`src/rtl/vending_machine.sv`:
```
// vending_machine: 3-rupee single-product controller accepting 1/2 rupee coins,
// with registered dispense pulse and change/refund output.
module vending_machine (
    input  logic       clk,
    input  logic       rst,
    input  logic [1:0] in,
    output logic       out,
    output logic [1:0] change
);
    typedef enum logic [1:0] {S0 = 2'd0, S1 = 2'd1, S2 = 2'd2} state_t;

    state_t     r_state;
    logic       r_out;
    logic [1:0] r_change;

    assign out    = r_out;
    assign change = r_change;

    always_ff @(posedge clk or negedge rst) begin
        if (!rst) begin
            r_state  <= S0;
            r_out    <= 1'b0;
            r_change <= 2'd0;
        end else begin
            r_out    <= 1'b0;
            r_change <= 2'd0;
            case (r_state)
                S0: r_state <= (in == 2'b01) ? S1 : (in == 2'b10) ? S2 : S0;
                S1: begin
                    r_state  <= (in == 2'b00) ? S1 : (in == 2'b01) ? S2 : S0;
                    r_out    <= (in == 2'b10);
                    r_change <= (in == 2'b11) ? 2'd1 : 2'd0;
                end
                S2: begin
                    r_state  <= (in == 2'b00) ? S2 : S0;
                    r_out    <= (in == 2'b01) || (in == 2'b10);
                    r_change <= (in == 2'b10) ? 2'd1 : (in == 2'b11) ? 2'd2 : 2'd0;
                end
                // unused encoding recovers to idle with quiet outputs
                default: r_state <= S0;
            endcase
        end
    end
endmodule

```
`config.mk`:
```
export PLATFORM = asap7
export DESIGN_NAME = vending_machine
export DESIGN_NICKNAME = d
export VERILOG_FILES = /design/src/rtl/vending_machine.sv
export SDC_FILE = /design/constraint.sdc
export NUM_CORES = 1
export LEC_CHECK = 0
export BUFFER_PORTS_ARGS = -buffer_cell BUFx2_ASAP7_75t_R
export CORE_AREA = 2.5 2.5 6.6 6.8
export CORNER = BC
export DETAILED_ROUTE_END_ITERATION = 10
export DIE_AREA = 0 0 9.1 9.3
export SLEW_MARGIN = 20
export SYNTH_ARGS = -nofsm -noshare
export SYNTH_HDL_FRONTEND = slang
export SYNTH_SLANG_ARGS = --single-unit
```
`constraint.sdc`:
```
# times in ps, capacitances in fF
create_clock -name clk -period 310 [get_ports clk]
set_input_delay 31 -clock clk [delete_from_list [all_inputs] [get_ports clk]]
set_output_delay 31 -clock clk [all_outputs]
set_load 2 [all_outputs]
```
# Yosys cells after proc, flatten, opt, wreduce, memory -nomap -nowiden
# Index checks and enable logic that the tools add are counted.
# word_totals
register_bits	5
inputBits	4
output_inout_bits	3
elab_cells	22
# op_classes
eq_ne	5
mux	11
reduce_logical	3
# ops
operator	n
2-bit 2-to-1 mux	7
2-bit equality test, second input constant	3
2-bit one-hot mux with 3 select lines	1
2-bit by 1-bit equality test with 1-bit output, second input constant	2
2-bit logical NOT	2
2-bit one-hot mux with 2 select lines	1
1-bit one-hot mux with 2 select lines	1
1-bit logical OR	1
1-bit 2-to-1 mux	1

# Longest topological paths before layout
# Gate-level depths: netlist of run 1.
# depth
ltp_word	4
mapped_depth	3
depth_no_buf	3

# Worst setup path before layout of run 1
# Ideal clock, no wire load.
# synth_timing
path_type	reg-to-reg
from	reg r_state[0]
to	reg r_state[0]
setup_time_ps	14.7
arrival_time_ps	105.9
required_time_ps	295.3
slack_ps	189.4
path_stages_with_launch	4
path_buffers	0
period_less_slack_ps	120.6
cell_sequence	DFFASRHQNx1 INVx1 OA211x2 OA21x2
# synth_between
elab_chain_len	2
elab_cells_between_ends	4
classes_between	2 x eq/ne; 1 x mux; 1 x reduce/logical
# synth_lines
element	line_no	rtl
start: declaration	12	state_t r_state;
start signal: assignment	28	S0: r_state <= (in == 2'b01) ? S1 : (in == 2'b10) ? S2 : S0;
start signal: assignment	30	r_state <= (in == 2'b00) ? S1 : (in == 2'b01) ? S2 : S0;
start signal: assignment	35	r_state <= (in == 2'b00) ? S2 : S0;
2-bit equality test, or another cell as far along	27	case (r_state)
2-bit one-hot mux with 3 select lines *	27	
# Every way passes the cells marked *; elsewhere a longest branch is shown, timed or not.

# Final worst setup path of run 1
# Same ends and word-level chain as after synthesis.

==> flow_summary.json, run 1 <==
{
  "hold_ws_ps": 10.7,
  "critPathRequiredTime_ps": 323,
  "cp_slowest_cell": "DFFASRHQNx1",
  "critPathMaxFanout": 7,
  "postCtsHoldBufs": 1,
  "synth.most_common_cell": "INVx1",
  "synth_area_leaders": "DFFASRHQNx1 (51%), AND4x1 (8.2%), INVx1 (7.0%), OA21x2 (5.5%), AND3x1 (4.7%)",
  "grt_pass1_wl_um": 116,
  "via_per_inst": 3.83,
  "yosysSeqAreaShare": 0.508,
  "maxSlewViolCount": 0,
  "n_antenna_cell": 0,
  "synthSimpleGateAreaFrac": 0.262,
  "wirelength_um": 71,
  "core_um2": 16.4,
  "grt_pass1_vias": 267,
  "cts-root-buf": "BUFx2",
  "ios": 7,
  "netlist_area_um2": 3.73,
  "finalNetCount": 47,
  "setup_viol": 0,
  "drive_gt1_frac": 0.405,
  "peakVddDrop_mv": 1.37,
  "n_fill_cell": 90,
  "routed-via-count": 276,
  "routabilityCongestion": 0.445,
  "criticalPathCategory": "register to register",
  "crit_path_start_kind": "register",
  "drc_errors": 0,
  "status": "finished, final reports clean",
  "synth_compound_area_frac": 0.0859,
  "synthToLayoutAreaGrowth_pct": 49.6,
  "ant_nets": 0,
  "p_int_w": 0.0000425,
  "netlist.area_leader.share": 0.508,
  "seq_power_share": 0.350,
  "p_sw_w": 0.0000192,
  "cp_top_family": "flip-flops",
  "synth_seq_cells": 5,
  "dr.pass1.iters": 2,
  "finalHoldViolCount": 0,
  "critPathCaptureType": "register",
  "skew_ps": 0.910,
  "ys_async_sr_fraction": 1.00,
  "p_clk_frac": 0.437,
  "synth-xor-area-share": 0.0469,
  "multi_input_area_um2": 1.47,
  "timing.final.crit_period_ps": 128,
  "crit_chain": "INVx1 -> OA211x2 -> OA21x2",
  "crit_buf_inv": 1,
  "grt_setup_unrepaired": "false",
  "maxSlewHeadroom": 0.868,
  "p_leak_nw": 2.32,
  "max_freq_mhz": 7790,
  "synth-adder-area-share": 0,
  "p_per_area_mw_per_mm2": 11100,
  "yosysUniqueCellTypes": 14,
  "design_area_um2": 5.58,
  "die_w_um": 9.10,
  "p_sw_frac": 0.311,
  "clk_pin_slew_ps": 9,
  "row_count": 15,
  "drv_cap": 0,
  "tns_ps": 0,
  "hp-class": "input port to asynchronous set/reset pin",
  "cts_buffer_depth": 2,
  "overflow": 0,
  "ys_warn_count": 1,
  "seqCellArea_um2": 1.90,
  "io_buffers": 6,
  "grt_max_degree": 8,
  "wl_per_cell_um": 0.986,
  "cts_sinks": 5,
  "initial_core_util": 0.228,
  "tritoncts": "built",
  "drt_iter0_drc": 10,
  "clkLatencyLatePin_ps": 26,
  "cp_data_arrival_time_ps": 142,
  "syn_inst": 27,
  "worst_pin_slew_ps": 42.2,
  "combinationalPowerShare": 0.212,
  "synth_comb_area_leader": "simple AND/OR/NAND/NOR gates",
  "hpwlAfterDp_um": 58.5,
  "synth_flop_cell": "DFFASRHQNx1",
  "fin_crit_sh": 0.414,
  "place_area_um2": 5.22,
  "dieArea_um2": 84.6,
  "cts_max_level": 1,
  "cts_resized": 0,
  "numCtsBuffers": 3,
  "grt_use_total": 0.0121,
  "max_stage_delay_ps": 55,
  "postSynthAreaPerCell_um2": 0.138,
  "synth_largest_area_cell": "DFFASRHQNx1",
  "postCtsSetupRepairBufs": 0,
  "die_h_um": 9.30,
  "synth_commonest_cells": "INVx1 (6), DFFASRHQNx1 (5), AND4x1 (3)"
}
-- cell families (layout without fill, tap and decap cells) --
kind of cell | count (synthesis) | count (layout)
buffers and inverters | 7 | 18
AO/OA/AOI/OAI | 3 | 3
XOR/XNOR | 1 | 1
other | 1 | 5
AND/OR/NAND/NOR | 10 | 10
flip-flops | 5 | 5
-- layer usage --
metal	vias up	GRT usage	wire length (um)
M1	113	-	-
M2	144	0.0235	30
M3	14	0.0147	24
M4	5	0.0139	14
M5	0	0.0100	3
M6	0	0	0
M7	-	0	0
-- layout by cell type, fill, tap and decap left out --
| cell | count |
|---|---|
| AND4x2 | 1 |
| OR4x1 | 1 |
| NAND2x1 | 1 |
| OR3x1 | 1 |
| OA21x2 | 2 |
| AND3x1 | 2 |
| AND4x1 | 3 |
| XNOR2x1 | 1 |
| TIEHIx1 | 5 |
| OA211x2 | 1 |
| BUFx2 | 11 |
| INVx2 | 1 |
| OR3x2 | 1 |
| INVx1 | 6 |
| DFFASRHQNx1 | 5 |
-- metrics by stage --
step | std cells | setup WS, ps | util | power, W
after floorplan | 31 | 189 | - | 0.0000305
after global placement | 67 | 184 | 0.318 | 0.0000348
after detailed placement | 67 | 183 | 0.318 | 0.0000349
after CTS | 72 | 182 | 0.340 | 0.0000624
after global routing | 72 | 180 | 0.340 | 0.0000640
final | 72 | 182 | 0.340 | 0.0000618
-- layout make-up --
class,count,area share
Sequential cell,5,0.339
Multi-Input combinational cell,14,0.264
Tap cell,30,0.157
Timing Repair Buffer,7,0.0914
Inverter,7,0.0574
Clock buffer,4,0.0522
Tie cell,5,0.0392
-- power by group through the flow --
stage               Combinational, W  Clock (W)  Sequential, W
floorplan                 0.00000894          0      0.0000216
global placement           0.0000129          0      0.0000219
detailed placement         0.0000129          0      0.0000219
CTS                        0.0000132  0.0000275      0.0000216
global route               0.0000138  0.0000284      0.0000218
finish                     0.0000131  0.0000270      0.0000216
-- worst paths after layout --
kind | startpoint | to | slack, ps | cells after the start
worst max-delay path | r_state[0]$_DFF_PN0_ | r_state[0]$_DFF_PN0_ | 182 | 3
worst min-delay path | rst | change[0]$_DFF_PN0_ | 11 | 2
worst max register to register | r_state[0]$_DFF_PN0_ | r_state[0]$_DFF_PN0_ | 182 | 3
worst min register to register | r_state[1]$_DFF_PN0_ | out$_DFF_PN0_ | 56 | 2
max in group asynchronous | rst | change[1]$_DFF_PN0_ | 288 | 2
min in group clk | in[1] | change[0]$_DFF_PN0_ | 23 | 2
-- sequential cells by signal, summed over array words and instances (netlist names) --
signal   cells
change       2
r_state      2
out          1
No activity file was read; power rests on OpenSTA's default activity.
==> inputs of run 2 (changes only) <==
Clock period 310 ps to 130 ps, I/O delays scaled along.
==> flow_summary.json, run 2 (synthesis results as in run 1) <==
{
  "status": "finished, final reports clean",
  "cts-root-buf": "BUFx2",
  "grt_max_degree": 8,
  "synthToLayoutAreaGrowth_pct": 56.3,
  "cts_buffer_depth": 2,
  "wirelength_um": 77,
  "crit_path_start_kind": "register",
  "worst_pin_slew_ps": 24.4,
  "drt_iter0_drc": 15,
  "finalNetCount": 50,
  "m4_length_um": 14,
  "routed-via-count": 291,
  "n_fill_cell": 100,
  "max_freq_mhz": 8770,
  "r2r_end": "out$_DFF_PN0_",
  "io_buffers": 6,
  "die_h_um": 9.30,
  "drive_gt1_frac": 0.444,
  "worstReg2RegStart": "r_state[0]$_DFF_PN0_",
  "cp_data_arrival_time_ps": 127,
  "numCtsBuffers": 3,
  "routabilityCongestion": 0.459,
  "die_w_um": 9.10,
  "cts_resized": 0,
  "p_leak_nw": 2.57,
  "hp-class": "input port to asynchronous set/reset pin",
  "peakVddDrop_mv": 3.55,
  "critPathMaxFanout": 6,
  "hpwlAfterDp_um": 61.8,
  "tritoncts": "built",
  "maxSlewHeadroom": 0.924,
  "ios": 7,
  "critPathRequiredTime_ps": 143,
  "ant_nets": 0,
  "criticalPathCategory": "register to register",
  "via_per_inst": 3.88,
  "total_power_w": 0.000152,
  "final_common_cell": "BUFx2",
  "tns_ps": 0,
  "crit_chain": "BUFx3 -> OR4x1 -> NAND2x1",
  "dieArea_um2": 84.6,
  "timing.final.crit_period_ps": 114,
  "route.m3.wl_um": 27,
  "critPathCaptureType": "register",
  "core_um2": 16.4,
  "maxSlewViolCount": 0,
  "n_antenna_cell": 0,
  "drc_errors": 0,
  "grt_pass1_wl_um": 131,
  "clk_pin_slew_ps": 9,
  "postCtsSetupRepairBufs": 0,
  "postCtsHoldBufs": 2,
  "cp_slowest_cell": "DFFASRHQNx1",
  "r2r_cells": 3,
  "overflow": 0,
  "initial_core_util": 0.228,
  "drt-m2-wl_um": 34,
  "skew_ps": 1.02,
  "fin_crit_sh": 0.877,
  "grt_setup_unrepaired": "false",
  "finalHoldViolCount": 0,
  "layout_common_cells": "BUFx2 (12), INVx1 (6), DFFASRHQNx1 (5), TIEHIx1 (5), AND4x1 (3)",
  "drv_cap": 0,
  "grt_use_total": 0.0136,
  "r2r_slack_ps": 16,
  "cts_sinks": 5,
  "clkLatencyLatePin_ps": 26,
  "max_stage_delay_ps": 42,
  "row_count": 15,
  "setup_viol": 0,
  "p_per_area_mw_per_mm2": 26100,
  "wl_per_cell_um": 1.03,
  "grt_pass1_vias": 277,
  "cts_max_level": 1,
  "dr.pass1.iters": 2
}
run 2: how the worst max path moves through the flow:
| stage | startpoint | endpoint | slack (ps) | depth (start not counted) |
|---|---|---|---|---|
| 6_report | r_state[0]$_DFF_PN0_ | out$_DFF_PN0_ | 16 | 3 |
| 2_1_floorplan | r_state[0]$_DFF_PN0_ | r_state[0]$_DFF_PN0_ | 9 | 3 |
| 4_1_cts | r_state[0]$_DFF_PN0_ | out$_DFF_PN0_ | 16 | 3 |
| 3_5_place_dp | r_state[0]$_DFF_PN0_ | out$_DFF_PN0_ | 17 | 3 |
| 5_1_grt | r_state[0]$_DFF_PN0_ | out$_DFF_PN0_ | 14 | 3 |
| 3_3_place_gp | r_state[0]$_DFF_PN0_ | out$_DFF_PN0_ | 17 | 3 |
run 2: critical path, delay by kind of cell, from the launching register on:
kind / cells / cell delay (ps)
flip-flops: 1 / 42
AND/OR/NAND/NOR: 2 / 39
buffers and inverters: 1 / 20
run 2: metrics by stage:
step,instance area [um^2],instances,worst slack (ps),hold WS (ps),utilization
3_5_place_dp,5.39,69,16.9,14.2,0.329
3_3_place_gp,5.39,69,17.3,14.2,0.329
6_report,5.83,75,15.9,3.69,0.356
4_1_cts,5.83,75,16.1,3.73,0.356
2_1_floorplan,3.91,31,9.37,-3.90,-
5_1_grt,5.83,75,13.7,3.58,0.356
run 2: final cells by class:
cell class	count	area (um^2)	share of cell area
clock buffers	4	0.292	0.0500
inverters	7	0.321	0.0550
multi-input cells	14	1.47	0.253
flip-flops and latches	5	1.90	0.325
well taps	30	0.875	0.150
tie cells	5	0.219	0.0375
repair buffers	10	0.758	0.130
run 2: power breakdown:
part	internal, W	switching, W	leakage, nW
clock network	0.0000403	0.0000243	0.174
logic	0.0000192	0.0000206	1.87
registers	0.0000459	0.00000229	0.527
total	0.000105	0.0000472	2.57
run 2: metal layers:
layer / vias to the layer above / track usage
M5: 0 / 0.00860
M3: 13 / 0.0150
M7: - / 0
M4: 2 / 0.0154
M2: 156 / 0.0311
M6: 0 / 0
M1: 120 / -
==> inputs of run 3 (changes only) <==
Settings changed: CELL_PAD_IN_SITES_DETAIL_PLACEMENT set to 1, CELL_PAD_IN_SITES_GLOBAL_PLACEMENT set to 1, PLACE_DENSITY_LB_ADDON set to 0.1, RECOVER_POWER set to 50.
==> flow_summary.json, run 3 (synthesis results as in run 1) <==
{
  "status": "finished, final reports clean",
  "layout_common_cells": "BUFx2 (12), INVx1 (6), DFFASRHQNx1 (5), TIEHIx1 (5), AND4x1 (3)",
  "grt_max_degree": 8,
  "peakVddDrop_mv": 3.90,
  "row_count": 15,
  "finalHoldViolCount": 0,
  "r2r_slack_ps": 14,
  "maxSlewHeadroom": 0.926,
  "drc_errors": 0,
  "die_h_um": 9.30,
  "max_freq_mhz": 8590,
  "cts_max_level": 1,
  "timing.final.crit_period_ps": 116,
  "core_um2": 16.4,
  "routabilityCongestion": 0.436,
  "grt_use_total": 0.0144,
  "final_common_cell": "BUFx2",
  "io_buffers": 6,
  "grt_pass1_vias": 323,
  "hpwlAfterDp_um": 72.7,
  "cts_sinks": 5,
  "drive_gt1_frac": 0.444,
  "route.m3.wl_um": 37,
  "m4_length_um": 11,
  "skew_ps": 0.823,
  "dieArea_um2": 84.6,
  "critPathRequiredTime_ps": 142,
  "drv_cap": 0,
  "cts-root-buf": "BUFx2",
  "ios": 7,
  "fin_crit_sh": 0.896,
  "ant_nets": 0,
  "maxSlewViolCount": 0,
  "worstReg2RegStart": "r_state[0]$_DFF_PN0_",
  "die_w_um": 9.10,
  "finalNetCount": 50,
  "worst_pin_slew_ps": 23.6,
  "grt_pass1_wl_um": 140,
  "critPathCaptureType": "register",
  "cts_buffer_depth": 2,
  "wl_per_cell_um": 1.08,
  "routed-via-count": 288,
  "criticalPathCategory": "register to register",
  "p_per_area_mw_per_mm2": 26000,
  "tns_ps": 0,
  "tritoncts": "built",
  "overflow": 0,
  "p_leak_nw": 2.57,
  "cts_resized": 0,
  "critPathMaxFanout": 6,
  "crit_path_start_kind": "register",
  "wirelength_um": 81,
  "cp_data_arrival_time_ps": 128,
  "hold_ws_ps": 4.10,
  "drt_iter0_drc": 2,
  "n_antenna_cell": 0,
  "numCtsBuffers": 3,
  "synthToLayoutAreaGrowth_pct": 56.3,
  "via_per_inst": 3.84,
  "initial_core_util": 0.228,
  "grt_setup_unrepaired": "false",
  "r2r_cells": 3,
  "dr.pass1.iters": 2,
  "clk_pin_slew_ps": 9,
  "clkLatencyLatePin_ps": 26,
  "r2r_end": "out$_DFF_PN0_",
  "hp-class": "input port to asynchronous set/reset pin",
  "drt-m2-wl_um": 27,
  "setup_viol": 0
}
run 3: cell counts in the layout (fill, tap and decap cells not counted):
Identical to the previous run, type by type.
run 3: worst max-delay path by stage:
stage	endpoint	slack, ps	cells past startpoint	start
after floorplan	r_state[0]$_DFF_PN0_	9	3	r_state[0]$_DFF_PN0_
final	out$_DFF_PN0_	14	3	r_state[0]$_DFF_PN0_
after detailed placement	out$_DFF_PN0_	15	3	r_state[0]$_DFF_PN0_
after global placement	out$_DFF_PN0_	17	3	r_state[0]$_DFF_PN0_
after global routing	out$_DFF_PN0_	11	3	r_state[0]$_DFF_PN0_
after CTS	out$_DFF_PN0_	13	3	r_state[0]$_DFF_PN0_
run 3: cell type report:
class	instances	area, um^2
clock buffer	4	0.292
fill	108	10.6
inverter	7	0.321
multi-input combinational	14	1.47
sequential	5	1.90
tap	30	0.875
tie	5	0.219
timing repair buffer	10	0.758
run 3: power breakdown:
part           switching (W)  internal, W  leakage (nW)  total (W)
logic              0.0000207    0.0000191          1.87  0.0000399
registers         0.00000257    0.0000459         0.527  0.0000485
clock network      0.0000231    0.0000403         0.174  0.0000634
total              0.0000464     0.000105          2.57   0.000152
run 3: repair_timing:
action,CTS,global route
endpoints found under the setup margin,0,0
hold endpoints to repair,5,0
hold buffers,2,0
setup buffers,0,0
run 3: metrics by stage:
step                 util  instances  instance area, um^2  worst slack, ps  total power [W]
floorplan               -         31                 3.91             9.37        0.0000728
global placement    0.329         69                 5.39             17.0        0.0000871
detailed placement  0.329         69                 5.39             14.9        0.0000882
CTS                 0.356         75                 5.83             13.4         0.000153
global route        0.356         75                 5.83             10.8         0.000159
finish              0.356         75                 5.83             13.6         0.000152
run 3: layer usage:
layer / global-route usage / up-vias / part of all wire
M1: - / 119 / -
M3: 0.0243 / 11 / 0.46
M4: 0.00893 / 3 / 0.14
M5: 0.0158 / 0 / 0.062
M7: 0 / - / 0
M6: 0 / 0 / 0
M2: 0.0230 / 155 / 0.33
run 3: critical path, cell delays in order (launching register included):
cell,delay (ps)
DFFASRHQNx1,43
BUFx3,20
OR4x1,28
NAND2x1,10
